## src/rtl/online_ccm_pipe_pkg.sv

```systemverilog
// Shared signed-digit encoding constants and helpers for the online CCM.
// A digit is a {pos,neg} bit pair whose value is pos - neg.
package online_ccm_pipe_pkg;

   localparam int SD_W   = 2;
   localparam int SD_POS = 1;
   localparam int SD_NEG = 0;

   function automatic int wl_out_f(input int stage, input int s1);
      return 2 * (stage + s1 + 1);
   endfunction

   function automatic logic [SD_W-1:0] sd_negate(input logic [SD_W-1:0] d);
      logic [SD_W-1:0] r;
      r         = '0;
      r[SD_POS] = d[SD_NEG];
      r[SD_NEG] = d[SD_POS];
      return r;
   endfunction

endpackage

```

## src/rtl/online_adder.sv

```systemverilog
// Carry-free signed-digit adder: two N-digit operands in, N+1 digits out.
// Two full-adder levels per digit; the injected LSB transfer cancels the bias.
module online_adder
   import online_ccm_pipe_pkg::*;
#(
   parameter int N = 8
) (
   input  logic [2*N-1:0] a,
   input  logic [2*N-1:0] b,
   input  logic           cin,
   output logic [2*N+1:0] sum
);

   logic [N:0]   h;
   logic [N:0]   c;
   logic [N-1:0] t;
   logic [N-1:0] s;

   always_comb begin
      logic pa, na, pb, nb;
      h    = '0;
      c    = '0;
      t    = '0;
      s    = '0;
      sum  = '0;
      pa   = 1'b0;
      na   = 1'b0;
      pb   = 1'b0;
      nb   = 1'b0;
      h[0] = 1'b1;
      c[0] = cin;
      for (int i = 0; i < N; i++) begin
         pa       = a[SD_W*i+SD_POS];
         na       = ~a[SD_W*i+SD_NEG];
         pb       = b[SD_W*i+SD_POS];
         t[i]     = pa ^ na ^ pb;
         h[i+1]   = (pa & na) | (pa & pb) | (na & pb);
      end
      for (int i = 0; i < N; i++) begin
         nb       = ~b[SD_W*i+SD_NEG];
         s[i]     = t[i] ^ nb ^ h[i];
         c[i+1]   = (t[i] & nb) | (t[i] & h[i]) | (nb & h[i]);
         sum[SD_W*i+SD_POS] = c[i];
         sum[SD_W*i+SD_NEG] = ~s[i];
      end
      // top digit = c[N] + h[N] - 1
      sum[SD_W*N+SD_POS] = c[N] & h[N];
      sum[SD_W*N+SD_NEG] = ~c[N] & ~h[N];
   end

endmodule

```

## src/rtl/online_ccm_pipe.sv

```systemverilog
// Two-stage elastic online constant-coefficient multiplier:
// y = x*(2^S1 + 2^S2) or x*(2^S1 - 2^S2), all in signed-digit form.
module online_ccm_pipe
   import online_ccm_pipe_pkg::*;
#(
   parameter  int STAGE  = 4,
   parameter  int S1     = 4,
   parameter  int S2     = 1,
   localparam int WL     = 2 * STAGE,
   localparam int WL_OA  = 2 * (STAGE + S1),
   localparam int WL_OUT = wl_out_f(STAGE, S1)
) (
   input  logic              clk,
   input  logic              rst,
   input  logic              in_valid,
   output logic              in_ready,
   input  logic [WL-1:0]     x,
   input  logic              neg,
   output logic              out_valid,
   input  logic              out_ready,
   output logic [WL_OUT-1:0] y
);

   if (S1 <= S2 || S2 < 0) begin : g_bad_shift
      $error("online_ccm_pipe: need S1 > S2 >= 0");
   end

   logic              v0;
   logic              v1;
   logic [WL-1:0]     x_r;
   logic              neg_r;
   logic [WL_OUT-1:0] y_r;

   logic [WL-1:0]     xn;
   logic [WL_OA-1:0]  a_op;
   logic [WL_OA-1:0]  b_op;
   logic [WL_OUT-1:0] sum;
   logic              take1;
   logic              accept;

   for (genvar g = 0; g < STAGE; g++) begin : g_neg
      assign xn[SD_W*g +: SD_W] = neg_r ? sd_negate(x_r[SD_W*g +: SD_W])
                                        : x_r[SD_W*g +: SD_W];
   end

   assign a_op = {x_r, {(2*S1){1'b0}}};
   assign b_op = WL_OA'(xn) << (SD_W * S2);

   online_adder #(
      .N (STAGE + S1)
   ) u_add (
      .a   (a_op),
      .b   (b_op),
      .cin (1'b0),
      .sum (sum)
   );

   assign take1     = v0 && (!v1 || out_ready);
   assign in_ready  = !rst && (!v0 || !v1 || out_ready);
   assign accept    = in_valid && in_ready;
   assign out_valid = v1;
   assign y         = y_r;

   always_ff @(posedge clk) begin
      if (rst) begin
         v0    <= 1'b0;
         x_r   <= '0;
         neg_r <= 1'b0;
      end else if (accept) begin
         v0    <= 1'b1;
         x_r   <= x;
         neg_r <= neg;
      end else if (take1) begin
         v0    <= 1'b0;
      end
   end

   always_ff @(posedge clk) begin
      if (rst) begin
         v1  <= 1'b0;
         y_r <= '0;
      end else if (take1) begin
         v1  <= 1'b1;
         y_r <= sum;
      end else if (out_ready) begin
         v1  <= 1'b0;
      end
   end

endmodule

```

## config.mk

```make
export PLATFORM = ihp-sg13g2
export DESIGN_NAME = online_ccm_pipe
export DESIGN_NICKNAME = d
export VERILOG_FILES = /design/src/rtl/online_ccm_pipe_pkg.sv /design/src/rtl/online_adder.sv /design/src/rtl/online_ccm_pipe.sv
export SDC_FILE = /design/constraint.sdc
export NUM_CORES = 1
export LEC_CHECK = 0
export ABC_AREA = 1
export BUFFER_PORTS_ARGS = -buffer_cell sg13g2_buf_2
export CAP_MARGIN = 25
export CORE_AREA = 20 20 97 100
export CTS_BUF_LIST = sg13g2_buf_4 sg13g2_buf_8 sg13g2_buf_16
export CTS_CLUSTER_DIAMETER = 100
export DETAILED_ROUTE_END_ITERATION = 8
export DIE_AREA = 0 0 117 120
export MAX_ROUTING_LAYER = Metal4
export PLACE_DENSITY = 0.64
export SYNTH_ARGS = -nofsm -noshare
export SYNTH_HDL_FRONTEND = slang
export SYNTH_SLANG_ARGS = --single-unit
```

## constraint.sdc

```tcl
create_clock -name clk -period 1 [get_ports clk]
set_clock_uncertainty 0.05 [all_clocks]
set_input_delay 0.1 -clock clk [delete_from_list [all_inputs] [get_ports clk]]
set_output_delay 0.1 -clock clk [all_outputs]
set_load 0.1 [all_outputs]
```

## ihp-sg13g2_excerpts/config.mk

```make
# Some lines of ihp-sg13g2/config.mk
# The design's config.mk overrides what is set with ?=.
export DONT_USE_CELLS += \
sg13g2_lgcp_1 \
sg13g2_sighold \
sg13g2_slgcp_1 \
sg13g2_dfrbp_2
export IO_PLACER_V ?= Metal2
export IO_PLACER_H ?= Metal3
export CORE_MARGIN ?= 17.5
export PLACE_DENSITY ?= 0.65
export MIN_ROUTING_LAYER    ?= Metal2
export MAX_ROUTING_LAYER    ?= Metal5
```

## ihp-sg13g2_excerpts/tech.lef

```lef
# Some lines of ihp-sg13g2/lef/sg13g2_tech.lef
LAYER Metal1
  TYPE ROUTING ;
  DIRECTION HORIZONTAL ;
  PITCH 0.42 ;
  WIDTH 0.16 ;
END Metal1
LAYER Metal2
  TYPE ROUTING ;
  DIRECTION VERTICAL ;
  PITCH 0.48 ;
  WIDTH 0.20 ;
END Metal2
LAYER Metal3
  TYPE ROUTING ;
  DIRECTION HORIZONTAL ;
  PITCH 0.42 ;
  WIDTH 0.20 ;
END Metal3
LAYER Metal4
  TYPE ROUTING ;
  DIRECTION VERTICAL ;
  PITCH 0.48 ;
  WIDTH 0.20 ;
END Metal4
LAYER Metal5
  TYPE ROUTING ;
  DIRECTION HORIZONTAL ;
  PITCH 0.42 ;
  WIDTH 0.20 ;
END Metal5
# Some lines of ihp-sg13g2/lef/sg13g2_stdcell.lef
SITE CoreSite
  CLASS CORE ;
  SIZE 0.48 BY 3.78 ;
END CoreSite
```

## ihp-sg13g2_excerpts/setRC.tcl

```tcl
# Some lines of ihp-sg13g2/setRC.tcl
# Resistance in kohm and capacitance in pF, per um of wire. Final timing uses extracted values instead.
set_layer_rc -layer Metal2 -resistance 2.53519E-03 -capacitance 1.69121E-04
set_layer_rc -layer Metal3 -resistance 1.54329E-03 -capacitance 1.82832E-04
set_layer_rc -layer Metal4 -resistance 6.31424E-04 -capacitance 1.66454E-04
set_layer_rc -layer Metal5 -resistance 6.84051E-04 -capacitance 8.57431E-05
set_wire_rc -signal -resistance 2.07259E-03 -capacitance 1.73072E-04
set_wire_rc -clock -resistance 2.48603E-03 -capacitance 1.44812E-04
```

## ihp-sg13g2_excerpts/cells.lib

```liberty
/* An excerpt, not the whole library; the values are those that the flow read. Cells: for some kinds
   of gate, the type with the most instances after synthesis of run 1. Some cells of the worst setup
   path after synthesis of run 1 are included. Delay tables are given for some arcs of that path.
   Other cells, attributes and tables are omitted. */
/* ihp-sg13g2/lib/sg13g2_stdcell_typ_1p20V_25C.lib */
library (sg13g2_stdcell_typ_1p20V_25C) {
  delay_model : table_lookup;
  capacitive_load_unit (1,pf);
  leakage_power_unit : "1pW";
  time_unit : "1ns";
  voltage_unit : "1V";
  nom_temperature : 25;
  nom_voltage : 1.2;
  operating_conditions (sg13g2_stdcell_typ_1p20V_25C) {
    process : 1;
    temperature : 25;
    voltage : 1.2;
  }
  lu_table_template (TIMING_DELAY_7x7ds1) {
    variable_1 : input_net_transition;
    variable_2 : total_output_net_capacitance;
  }
  cell (sg13g2_a21oi_1) {
    area : 9.072;
    cell_leakage_power : 114.477;
    pin (Y) {
      direction : "output";
      function : "!((A1*A2)+B1)";
    }
    pin (A1) {
      direction : "input";
      capacitance : 0.00301392;
    }
    pin (A2) {
      direction : "input";
      capacitance : 0.00304949;
    }
    pin (B1) {
      direction : "input";
      capacitance : 0.00287829;
    }
  }
  cell (sg13g2_dfrbpq_1) {
    area : 48.9888;
    cell_leakage_power : 510.516;
    pin (Q) {
      direction : "output";
      function : "IQ";
    }
    pin (CLK) {
      direction : "input";
      capacitance : 0.00276968;
    }
    pin (D) {
      direction : "input";
      capacitance : 0.00141962;
    }
    pin (RESET_B) {
      direction : "input";
      capacitance : 0.00508666;
    }
    ff (IQ,IQN) {
      clear : "RESET_B'";
      clocked_on : "CLK";
      next_state : "D";
    }
  }
  cell (sg13g2_nand2_1) {
    area : 7.2576;
    cell_leakage_power : 81.2456;
    pin (Y) {
      direction : "output";
      function : "!(A*B)";
    }
    pin (A) {
      direction : "input";
      capacitance : 0.00288593;
    }
    pin (B) {
      direction : "input";
      capacitance : 0.00297812;
    }
  }
  cell (sg13g2_nand2_2) {
    area : 10.8864;
    pin (Y) {
      direction : "output";
      function : "!(A*B)";
      timing () {
        related_pin : "A";
        timing_sense : negative_unate;
        timing_type : combinational;
        cell_fall (TIMING_DELAY_7x7ds1) {
          index_1 ("0.0186, 0.0966, 0.174, 0.3294, 0.6408, 1.263, 2.5074");
          index_2 ("0.001, 0.0468, 0.078, 0.1296, 0.216, 0.36, 0.6");
          values ( \
            "0.027759, 0.128487, 0.194985, 0.3049, 0.488909, 0.795165, 1.30555", \
            "0.0486642, 0.169885, 0.237191, 0.347275, 0.531201, 0.837848, 1.34838", \
            "0.0604594, 0.205843, 0.277278, 0.388975, 0.572965, 0.879277, 1.39052", \
            "0.0763355, 0.262417, 0.345925, 0.467489, 0.655471, 0.962134, 1.4726", \
            "0.099341, 0.346731, 0.452737, 0.598365, 0.809961, 1.12933, 1.64114", \
            "0.131764, 0.467953, 0.607116, 0.796369, 1.05556, 1.42464, 1.97195", \
            "0.178595, 0.631576, 0.82412, 1.07624, 1.41814, 1.88283, 2.53313" \
          );
        }
      }
    }
    pin (A) {
      direction : "input";
      capacitance : 0.00559162;
    }
    pin (B) {
      direction : "input";
      capacitance : 0.00571313;
    }
  }
  cell (sg13g2_nor2_1) {
    area : 7.2576;
    pin (Y) {
      direction : "output";
      function : "!(A+B)";
      timing () {
        related_pin : "B";
        timing_sense : negative_unate;
        timing_type : combinational;
        cell_fall (TIMING_DELAY_7x7ds1) {
          index_1 ("0.0186, 0.0966, 0.174, 0.3294, 0.6408, 1.263, 2.5074");
          index_2 ("0.001, 0.0234, 0.039, 0.0648, 0.108, 0.18, 0.3");
          values ( \
            "0.0219387, 0.0737406, 0.108211, 0.165142, 0.260506, 0.419373, 0.68405", \
            "0.0431965, 0.119781, 0.157191, 0.215366, 0.310773, 0.469518, 0.734276", \
            "0.0545436, 0.154157, 0.198188, 0.261703, 0.359724, 0.518755, 0.783124", \
            "0.0688692, 0.205559, 0.262306, 0.339533, 0.449556, 0.615191, 0.880689", \
            "0.0873237, 0.280785, 0.358076, 0.459941, 0.597672, 0.790102, 1.0737", \
            "0.10902, 0.384406, 0.495475, 0.63532, 0.822689, 1.06863, 1.40788", \
            "0.131103, 0.515321, 0.67762, 0.882984, 1.14255, 1.48329, 1.92656" \
          );
        }
      }
    }
    pin (A) {
      direction : "input";
      capacitance : 0.00304068;
    }
    pin (B) {
      direction : "input";
      capacitance : 0.00291906;
    }
  }
  cell (sg13g2_o21ai_1) {
    area : 9.072;
    cell_leakage_power : 126.64;
    pin (Y) {
      direction : "output";
      function : "!((A1+A2)*B1)";
      timing () {
        related_pin : "A2";
        timing_sense : negative_unate;
        timing_type : combinational;
        cell_rise (TIMING_DELAY_7x7ds1) {
          index_1 ("0.0186, 0.0966, 0.174, 0.3294, 0.6408, 1.263, 2.5074");
          index_2 ("0.001, 0.0234, 0.039, 0.0648, 0.108, 0.18, 0.3");
          values ( \
            "0.0584838, 0.216364, 0.323736, 0.501108, 0.797254, 1.29094, 2.11355", \
            "0.0878974, 0.251992, 0.359716, 0.537206, 0.834034, 1.32767, 2.1505", \
            "0.108542, 0.286795, 0.394957, 0.572486, 0.869307, 1.3633, 2.186", \
            "0.138326, 0.351492, 0.466028, 0.646014, 0.942668, 1.43697, 2.25916", \
            "0.182284, 0.454787, 0.590403, 0.787454, 1.09313, 1.58775, 2.4096", \
            "0.246029, 0.602823, 0.773941, 1.01491, 1.36082, 1.8818, 2.7062", \
            "0.341258, 0.812032, 1.03885, 1.34698, 1.78162, 2.39048, 3.28783" \
          );
        }
      }
    }
    pin (A1) {
      direction : "input";
      capacitance : 0.00337155;
    }
    pin (A2) {
      direction : "input";
      capacitance : 0.0033406;
    }
    pin (B1) {
      direction : "input";
      capacitance : 0.00320963;
    }
  }
}
```

## Cells and area after synthesis of run 1, for the excerpt's cell types

Instances and area:

| cell type | count | area of all instances (um2) |
|---|---|---|
| dfrbpq_1 | 27 | 1322.7 |
| a21oi_1 | 26 | 235.9 |
| o21ai_1 | 25 | 226.8 |
| nand2_1 | 22 | 159.7 |
| nor2_1 | 12 | 87.1 |
| nand2_2 | 2 | 21.8 |
| types not in the excerpt (15) | 47 | 453.6 |
| all cells | 161 | 2507.5 |

## Worst setup path after synthesis of run 1, arc by arc

OpenSTA, ideal clock, no wires.

| launch | value |
|---|---|
| kind | reg-to-reg |
| launch clock arrival | 0.0000 ns |

Arcs:

| cell type | arc | edges | input slew (ns) | load capacitance (pF) | arc delay (ns) | output arrival (ns) |
|---|---|---|---|---|---|---|
| dfrbpq_1 | CLK->Q | rise->fall | 0.0000 | 0.1055 | 0.3820 | 0.3820 |
| nand2b_2 | B->Y | fall->rise | 0.3238 | 0.0117 | 0.0941 | 0.4761 |
| nor2_1 | B->Y | rise->fall | 0.0833 | 0.0083 | 0.0631 | 0.5391 |
| nor2_2 | B->Y | fall->rise | 0.0446 | 0.1057 | 0.3498 | 0.8890 |
| nand2_2 | A->Y | rise->fall | 0.4454 | 0.0362 | 0.2454 | 1.1344 |
| buf_8 | A->X | fall->fall | 0.1920 | 0.0304 | 0.1400 | 1.2744 |
| o21ai_1 | A2->Y | fall->rise | 0.0338 | 0.0014 | 0.0671 | 1.3415 |

| end of the path | value |
|---|---|
| data arrival time | 1.3415 ns |
| required time | 0.8234 ns |
| setup slack | -0.5181 ns |

==> results of run 1 <==
==> cells in the mapped netlist, types with 2 or more instances <==
library cell	n	share of area, %
dfrbpq_1	27	53
a21oi_1	26	9.4
o21ai_1	25	9.0
nand2_1	22	6.4
inv_1	17	3.7
nor2_1	12	3.5
xnor2_1	6	3.5
nand3_1	4	1.4
buf_1	3	0.87
buf_2	3	1.1
nor3_1	3	1.1
inv_2	2	0.58
nand2_2	2	0.87
xor2_1	2	1.2
==> metrics by stage <==
stage	std cells	worst slack, ns	hold WS, ns
2_1_floorplan	188	-0.3794	0.1600
6_report	233	0.05906	0.02607
3_3_place_gp	223	0.07090	0.1987
3_5_place_dp	223	0.04485	0.2070
5_1_grt	233	-0.01509	0.03464
4_1_cts	232	0.03074	0.01701
==> power by group through the flow <==
stage	sequential [mW]	combinational (mW)	clock (mW)
after floorplan	1.70	0.176	0
after global placement	1.58	0.366	0
after detailed placement	1.58	0.370	0
after CTS	1.56	0.373	0.439
after global routing	1.56	0.404	0.481
final	1.56	0.372	0.421
==> repair_timing <==
action,in CTS,in global routing
setup endpoints to repair,0,2
resized for setup,0,1
setup buffers,0,1
hold buffers,1,0
hold endpoints to repair,1,0
==> critical path, stage by stage (launching register included) <==
cell	delay (ns)
dfrbpq_2	0.20
nand2b_2	0.07
nor2_2	0.08
nor2_2	0.06
buf_2	0.19
==> worst min-delay path by stage <==
stage,end,depth (start not counted),from
after detailed placement,v0,2,rst
after global placement,v0,2,rst
after global routing,x_r[4],3,x[4]
after CTS,x_r[2],3,x[2]
after floorplan,x_r[2],2,x[2]
final,x_r[2],3,x[2]
==> layout make-up <==
class                           instances  area (µm²)  share of cell area [%]
Sequential cell                        27        1326                   42.92
Multi-Input combinational cell        105       948.9                   30.71
Timing Repair Buffer                   45       408.2                   13.21
Tie cell                               29       210.5                   6.812
Inverter                               19       107.1                   3.464
Clock buffer                            5       72.58                   2.349
Clock inverter                          3       16.33                  0.5285
==> per-layer routing <==
metal   track usage (%)  up-vias  share of wire [%]  wire length, µm
Metal5                -        -                  0                0
Metal2            11.77      486                 54             2407
Metal3            6.983       17                 44             1945
Metal4                0        0                2.3              102
Metal1                -      654                  -                -
==> kinds of logic (layout without fill, tap and decap cells) <==
family | count (synthesis) | after routing
buf+inv | 27 | 72
simple gates | 46 | 46
flops | 27 | 27
other cells | 2 | 29
compound gates | 51 | 51
xor+xnor | 8 | 8
==> flip-flops by register name, summed over array words and instances, names as in the netlist <==
signal     cells
v0             1
x_r            8
out_valid      1
y             16
neg_r          1
==> flow_summary.json, run 1 <==
{
  "required_ns": 0.85,
  "drv_cap": 0,
  "crit_path_end": "in_ready",
  "antenna_left": 0,
  "power.share.switching_pct": 22.44,
  "switching_power_mw": 0.5284,
  "fin_nets": 245,
  "grt_use_total_pct": 6.333,
  "cp-end-kind": "output port",
  "drv_fanout": 0,
  "yosysWarnings": 1,
  "timing.rr.start": "x_r[0]",
  "finalSetupViolCount": 0,
  "clkLatencyLatePin_ns": 0.19,
  "grt_pass1_vias": 1176,
  "slew_headroom_pct": 91.26,
  "min_path_type": "input port to register",
  "critPathArrivalTime_ns": 0.79,
  "drt-wirelength-per-cell_um": 19.12,
  "power_density_nw_per_um2": 762.0,
  "p_comb_share_pct": 15.8,
  "synth-xor-area-share_pct": 4.631,
  "internal-power_mw": 1.826,
  "cts_tree": "built",
  "route.vias.total": 1157,
  "fin_crit_ns": 0.9409,
  "ir_drop_uv": 6157,
  "post-route-util_pct": 53.22,
  "taps": 0,
  "pin_count": 33,
  "path_clk_slew_ns": 0.05,
  "worstPathMaxFanout": 3,
  "die_w_um": 117,
  "ff2ff_setup_slack_ns": 0.06,
  "synth_comb_area_leader": "compound AO/OA/AOI/OAI gates",
  "outcome": "finished, final reports clean",
  "synth_compound_area_share_pct": 18.45,
  "initial_core_util_pct": 43.19,
  "post-route-drc-count": 0,
  "layout_commonest_cell": "buf_2",
  "maxClockFrequency_mhz": 1063,
  "synthCells": 161,
  "first_iter_violations": 87,
  "rows": 20,
  "p_leak_nw": 177.3,
  "grt_pass1_wl_um": 7020,
  "drtPass1Iterations": 4,
  "worstMarginPinSlew_ns": 0.2191,
  "synth_cell_types": 21,
  "startpoint_type": "register",
  "cts_root_buffer": "buf_4",
  "r2r_end": "y[8]",
  "grt_antenna_before_repair": 0,
  "core_um2": 5806,
  "clock_sinks": 27,
  "numPortBuffers": 30,
  "avgSynthCellArea_um2": 15.57,
  "die_h_um": 120,
  "drv_slew": 0,
  "place.gp.congestion": 0.6279,
  "yosys.area_share.simple_pct": 14.62,
  "ys.flop_type": "dfrbpq_1",
  "clockBufferDepth": 2,
  "grt_max_degree": 9,
  "finalSetupTns_ns": 0,
  "ctsHtreeMaxLevel": 2,
  "hold_violations": 0,
  "post_drt_via_cell_ratio": 4.966,
  "fill_cells": 361,
  "drive_above_1_share_pct": 19.74,
  "sequentialPowerShare_pct": 66.3,
  "p_clk_share_pct": 17.9,
  "antenna_cells": 0,
  "routed_wl_um": 4454,
  "ys_ff_latch": 27,
  "finalCritPeriodShare_pct": 94.09,
  "numCtsBuffers": 5,
  "final_design_area_no_fill_um2": 3090,
  "overflow": 0,
  "dpl-instance-area_um2": 2976,
  "dp_hpwl_um": 3690,
  "crit_start": "out_valid",
  "die-area_um2": 14040,
  "syn_to_final_growth_pct": 23.23,
  "synth_mux_area_share_pct": 0,
  "finalPower_mw": 2.355,
  "syn_area_um2": 2508,
  "rr_worst_depth": 6,
  "layout_common_cells": "buf_2, tiehi, a21oi_1",
  "yosysSeqAreaShare_pct": 52.75,
  "path_class": "register to output port"
}
No activity file was read; power rests on OpenSTA's default activity.
==> run 2: changes to the inputs <==
--- a/config.mk
+++ b/config.mk
@@ -6,15 +6,16 @@
 export NUM_CORES = 1
 export LEC_CHECK = 0
 export ABC_AREA = 1
-export BUFFER_PORTS_ARGS = -buffer_cell sg13g2_buf_2
 export CAP_MARGIN = 25
 export CORE_AREA = 20 20 97 100
 export CTS_BUF_LIST = sg13g2_buf_4 sg13g2_buf_8 sg13g2_buf_16
-export CTS_CLUSTER_DIAMETER = 100
+export CTS_CLUSTER_DIAMETER = 200
 export DETAILED_ROUTE_END_ITERATION = 8
 export DIE_AREA = 0 0 117 120
+export DONT_BUFFER_PORTS = 1
 export MAX_ROUTING_LAYER = Metal4
-export PLACE_DENSITY = 0.64
+export PLACE_DENSITY = 0.57
+export SETUP_SLACK_MARGIN = 0.15
 export SYNTH_ARGS = -nofsm -noshare
 export SYNTH_HDL_FRONTEND = slang
 export SYNTH_SLANG_ARGS = --single-unit
==> run 2 against run 1 <==
Net effect: global-route usage is 0.22 points higher; sequential share of layout area is 3.6 points lower; register-to-register slack hardly changed; die area stayed put; core utilization is 5.3 points higher; clock power is 1% lower; combinational power is 14% higher; final area is 9.9% higher; hold slack worse by 0.020 ns; critical path type is now register to register; largest cell class unchanged; cell count is 3.9% higher; non-clock buffer count is 10 higher.
==> flow_summary.json, run 2 (synthesis results as in run 1) <==
{
  "fin_crit_ns": 0.9505,
  "seq_area_um2": 1337,
  "die_h_um": 120,
  "drive_above_1_share_pct": 27.27,
  "numPortBuffers": 0,
  "drv_fanout": 0,
  "post_drt_via_cell_ratio": 4.905,
  "slew_headroom_pct": 91.39,
  "grt_max_degree": 10,
  "core_um2": 5806,
  "fill_cells": 333,
  "startpoint_type": "register",
  "ir_drop_uv": 6321,
  "path_cells": "nand2b_2 > nor2_2 > nor2_2 > nand2_2 > buf_8 > o21ai_1 > a21oi_2",
  "ctsHtreeMaxLevel": 2,
  "grt_antenna_before_repair": 0,
  "numCtsBuffers": 5,
  "routed_wl_um": 4701,
  "crit_path_frequent_cell": "nor2_2",
  "antenna_left": 0,
  "drv_cap": 0,
  "worstPathMaxFanout": 7,
  "layout_common_cells": "tiehi, o21ai_1, a21oi_1",
  "grt_pass1_wl_um": 7200,
  "first_iter_violations": 40,
  "critPathSlowestCell": "dfrbpq_2",
  "multi_input_area_um2": 1012,
  "cts_root_buffer": "buf_4",
  "p_clk_share_pct": 17.3,
  "initial_core_util_pct": 43.19,
  "fin_nets": 255,
  "p_comb_share_pct": 17.7,
  "path_clk_slew_ns": 0.05,
  "largest_reg_flops": 16,
  "dp_hpwl_um": 3488,
  "syn_to_final_growth_pct": 35.46,
  "antenna_cells": 0,
  "route.vias.total": 1187,
  "final_design_area_no_fill_um2": 3397,
  "sequentialPowerShare_pct": 65.0,
  "die-area_um2": 14040,
  "cp_slowest_stage_delay_ns": 0.19,
  "clock_sinks": 27,
  "clkLatencyLatePin_ns": 0.19,
  "drtPass1Iterations": 4,
  "drt-wirelength-per-cell_um": 19.43,
  "finalCritPeriodShare_pct": 95.05,
  "clockBufferDepth": 2,
  "p_leak_nw": 168.1,
  "post-route-drc-count": 0,
  "power_density_nw_per_um2": 709.5,
  "hold_violations": 0,
  "path_class": "register to register",
  "switching_power_mw": 0.5439,
  "drv_slew": 0,
  "outcome": "finished, final reports clean",
  "overflow": 0,
  "grt_use_total_pct": 6.549,
  "rsz0062_at_grt": "yes",
  "dp_cells": 211,
  "finalSetupViolCount": 0,
  "die_w_um": 117,
  "min_path_type": "input port to register",
  "cts_tree": "built",
  "required_ns": 1.02,
  "wl_metal2_um": 2583,
  "rows": 20,
  "layout_commonest_cell": "tiehi",
  "grt_pass1_vias": 1244,
  "power.share.switching_pct": 22.57,
  "worstMarginPinSlew_ns": 0.2159,
  "dr_wl_metal4_um": 136,
  "final_cells": 242,
  "taps": 0,
  "maxClockFrequency_mhz": 1052,
  "critPathArrivalTime_ns": 0.97,
  "place.gp.congestion": 0.6190,
  "pin_count": 33,
  "dpl-instance-area_um2": 2927,
  "internal-power_mw": 1.866,
  "cp-end-kind": "register",
  "dr_wl_metal3_um": 1981
}
## run 2: changes by cell type in the layout (fill, tap and decap cells not counted), moves of 6 or more
cell           previous run  this run
dlygate4sd3_1             1        10
dfrbpq_2                  2         8
nand2_2                   2         9
dfrbpq_1                 25        19
buf_1                    12        18
buf_2                    31        20
nand2_1                  22        15
## run 2: final timing paths
kind	from	depth (start not counted)	slack, ns	to
worst max register to register	out_valid	7	0.05	x_r[1]
worst min-delay path	x[7]	2	0.006	x_r[7]
worst min register to register	y[3]	2	0.25	y[3]
worst max-delay path	out_valid	7	0.05	x_r[1]
## run 2: final cells by class
type	count	share of cell area, %
multi-input combinational	105	29.81
clock inverter	2	0.3205
sequential	27	39.37
inverter	19	3.579
clock buffer	5	2.137
timing repair buffer	55	18.59
tie	29	6.197
## run 2: power by group through the flow
stage	Combinational [mW]	Clock [mW]	Sequential, mW
after detailed placement	0.363	0	1.58
final	0.425	0.417	1.57
after global routing	0.459	0.478	1.57
after floorplan	0.192	0	1.70
after global placement	0.358	0	1.58
after CTS	0.408	0.441	1.56
## run 2: worst max-delay path: cells and delay by family, from the launching register on
kind            cells  cell delay [ns]
buf+inv             1             0.10
simple gates        4             0.27
compound gates      2             0.21
flops               1             0.19
## run 2: what timing repair did
| action | 4_1_cts | 5_1_grt |
|---|---|---|
| cloned | 0 | 0 |
| endpoints found under the setup margin | 15 | 24 |
| hold endpoints to repair | 17 | 0 |
| gates resized for setup | 11 | 18 |
| hold buffers | 10 | 0 |
| setup buffers | 7 | 6 |
| pin swaps | 8 | 12 |
## run 2: through the flow
stage               setup TNS, ns  utilization (%)  total power, mW  hold slack [ns]  setup WS [ns]
floorplan                  -3.725                -            1.889           0.1600        -0.3794
global placement                0            50.41            1.938           0.1124         0.1060
detailed placement              0            50.41            1.945           0.1114        0.06257
CTS                             0            56.47            2.411       0.00004206        0.09926
global route           -0.0008032            58.50            2.507         0.004005     -0.0008032
finish                          0            58.50            2.410         0.006446        0.04955
## run 2: metal layers
metal,vias up,track usage (%),share of wire [%]
Metal2,496,12.26,55
Metal1,676,-,-
Metal4,0,0,2.9
Metal5,-,-,0
Metal3,15,7.159,42
==> run 3: changes to the inputs <==
==> constraint.sdc (replaced) <==
create_clock -name clk -period 1 [get_ports clk]
set_clock_uncertainty 0.05 [all_clocks]
set_input_delay 0.2 -clock clk [delete_from_list [all_inputs] [get_ports clk]]
set_output_delay 0.2 -clock clk [all_outputs]
set_load 0.1 [all_outputs]
==> run 3 against run 2 <==
Net effect: cell count up 2.1%; hold slack better by 0.046 ns; critical path depth rose by 2; final area increased by 8.4%; largest power group unchanged; highest routed layer unchanged.
==> flow_summary.json, run 3 (synthesis results as in run 1) <==
{
  "clock_sinks": 27,
  "finalPower_mw": 2.495,
  "setup_slack_ns": 0.02834,
  "antenna_left": 0,
  "numCtsBuffers": 5,
  "sequentialPowerShare_pct": 63.0,
  "fin_crit_ns": 0.9717,
  "internal-power_mw": 1.915,
  "ff2ff_setup_slack_ns": 0.03,
  "first_iter_violations": 96,
  "layout_commonest_cell": "tiehi",
  "place.gp.congestion": 0.6223,
  "min_path_type": "input port to register",
  "fill_cells": 317,
  "dr_wl_metal3_um": 2154,
  "layout_common_cells": "tiehi, buf_1, o21ai_1",
  "ctsHtreeMaxLevel": 2,
  "path_class": "register to register",
  "grt_pass1_wl_um": 7912,
  "rows": 20,
  "post-route-drc-count": 0,
  "antenna_cells": 0,
  "grt_use_total_pct": 7.382,
  "dp_cells": 211,
  "worstPathMaxFanout": 4,
  "taps": 0,
  "slew_headroom_pct": 92.26,
  "grt_pass1_vias": 1247,
  "p_comb_share_pct": 19.8,
  "finalCritPeriodShare_pct": 97.17,
  "finalSetupViolCount": 0,
  "routed_wl_um": 5163,
  "overflow": 0,
  "cp-end-kind": "register",
  "syn_to_final_growth_pct": 46.89,
  "grt_max_degree": 9,
  "fin_nets": 260,
  "power.share.switching_pct": 23.27,
  "p_leak_nw": 158.3,
  "initial_core_util_pct": 43.19,
  "die_h_um": 120,
  "drv_slew": 0,
  "hold_violations": 0,
  "cts_tree": "built",
  "die-area_um2": 14040,
  "pin_count": 33,
  "drive_above_1_share_pct": 33.20,
  "wl_metal2_um": 2845,
  "pre_cts_ws_ns": 0.05777,
  "outcome": "finished, final reports clean",
  "path_clk_slew_ns": 0.05,
  "critPathArrivalTime_ns": 1.01,
  "maxClockFrequency_mhz": 1029,
  "drv_cap": 0,
  "power_density_nw_per_um2": 677.5,
  "worstMarginPinSlew_ns": 0.1941,
  "drt-wirelength-per-cell_um": 20.90,
  "clkLatencyLatePin_ns": 0.20,
  "required_ns": 1.04,
  "clockBufferDepth": 2,
  "grt_antenna_before_repair": 0,
  "final_cells": 247,
  "finalSetupTns_ns": 0,
  "drtPass1Iterations": 4,
  "drv_fanout": 0,
  "cts_root_buffer": "buf_4",
  "numPortBuffers": 0,
  "largest_reg_flops": 16,
  "post_drt_via_cell_ratio": 5.109,
  "rsz0062_at_grt": "yes",
  "ir_drop_uv": 8575,
  "dp_hpwl_um": 3616,
  "startpoint_type": "register",
  "p_clk_share_pct": 17.2,
  "dr_wl_metal4_um": 163,
  "switching_power_mw": 0.5807,
  "core_um2": 5806,
  "die_w_um": 117,
  "route.vias.total": 1262
}
## run 3: changes by cell type in the layout (fill, tap and decap cells not counted), moves of 5 or more
cell | previous run | this run
a21oi_1 | 21 | 16
a21oi_2 | 5 | 10
buf_1 | 18 | 26
buf_2 | 20 | 6
buf_8 | 6 | 23
dlygate4sd3_1 | 10 | 2
## run 3: final cells by class
class                      count  area [µm²]  share of cell area, %
sequential                    27        1335                  36.26
tie                           29       210.5                  5.714
inverter                      19       123.4                  3.350
clock buffer                   5       72.58                  1.970
timing repair buffer          60       861.8                  23.40
multi-input combinational    105        1069                  29.01
clock inverter                 2       10.89                 0.2956
## run 3: layer usage
layer,track usage [%],part of all wire [%],vias to the layer above
Metal1,-,-,688
Metal5,-,0,-
Metal4,0.3125,3.2,0
Metal3,7.890,42,25
Metal2,13.75,55,549
## run 3: what timing repair did
| item | in CTS | in global routing |
|---|---|---|
| hold buffers | 1 | 1 |
| endpoints found under the hold margin | 7 | 2 |
| resized for setup | 50 | 27 |
| pin swaps | 18 | 15 |
| setup buffers | 19 | 8 |
| setup endpoints to repair | 32 | 39 |
## run 3: stage by stage
| step | cell area, µm² | hold WS (ns) | utilization (%) |
|---|---|---|---|
| floorplan | 2800 | 0.2548 | - |
| global placement | 2941 | 0.2105 | 50.66 |
| detailed placement | 2941 | 0.2100 | 50.66 |
| CTS | 3426 | 0.0003159 | 59.00 |
| global route | 3683 | 0.04740 | 63.44 |
| finish | 3683 | 0.05272 | 63.44 |
## run 3: worst max-delay path, cell delays in order (launching register included)
cell and delay, ns:
dfrbpq_2 0.19, nand2b_2 0.04, nor2_2 0.04, nor2_2 0.08
buf_2 0.09, nand2_2 0.08, buf_1 0.08, buf_2 0.08
o21ai_1 0.09, a21oi_1 0.04
## run 3: worst paths after layout
kind             start  cells past startpoint     end
min reg2reg      y[16]                      2   y[16]
min               x[4]                      2  x_r[4]
max reg2reg  out_valid                      9  x_r[5]
max          out_valid                      9  x_r[5]
## run 3: power groups by stage
| stage | Sequential, mW | Combinational (mW) | Clock (mW) |
|---|---|---|---|
| floorplan | 1.70 | 0.192 | 0 |
| CTS | 1.57 | 0.440 | 0.452 |
| finish | 1.57 | 0.495 | 0.428 |
| global placement | 1.58 | 0.360 | 0 |
| global route | 1.57 | 0.529 | 0.485 |
| detailed placement | 1.58 | 0.365 | 0 |
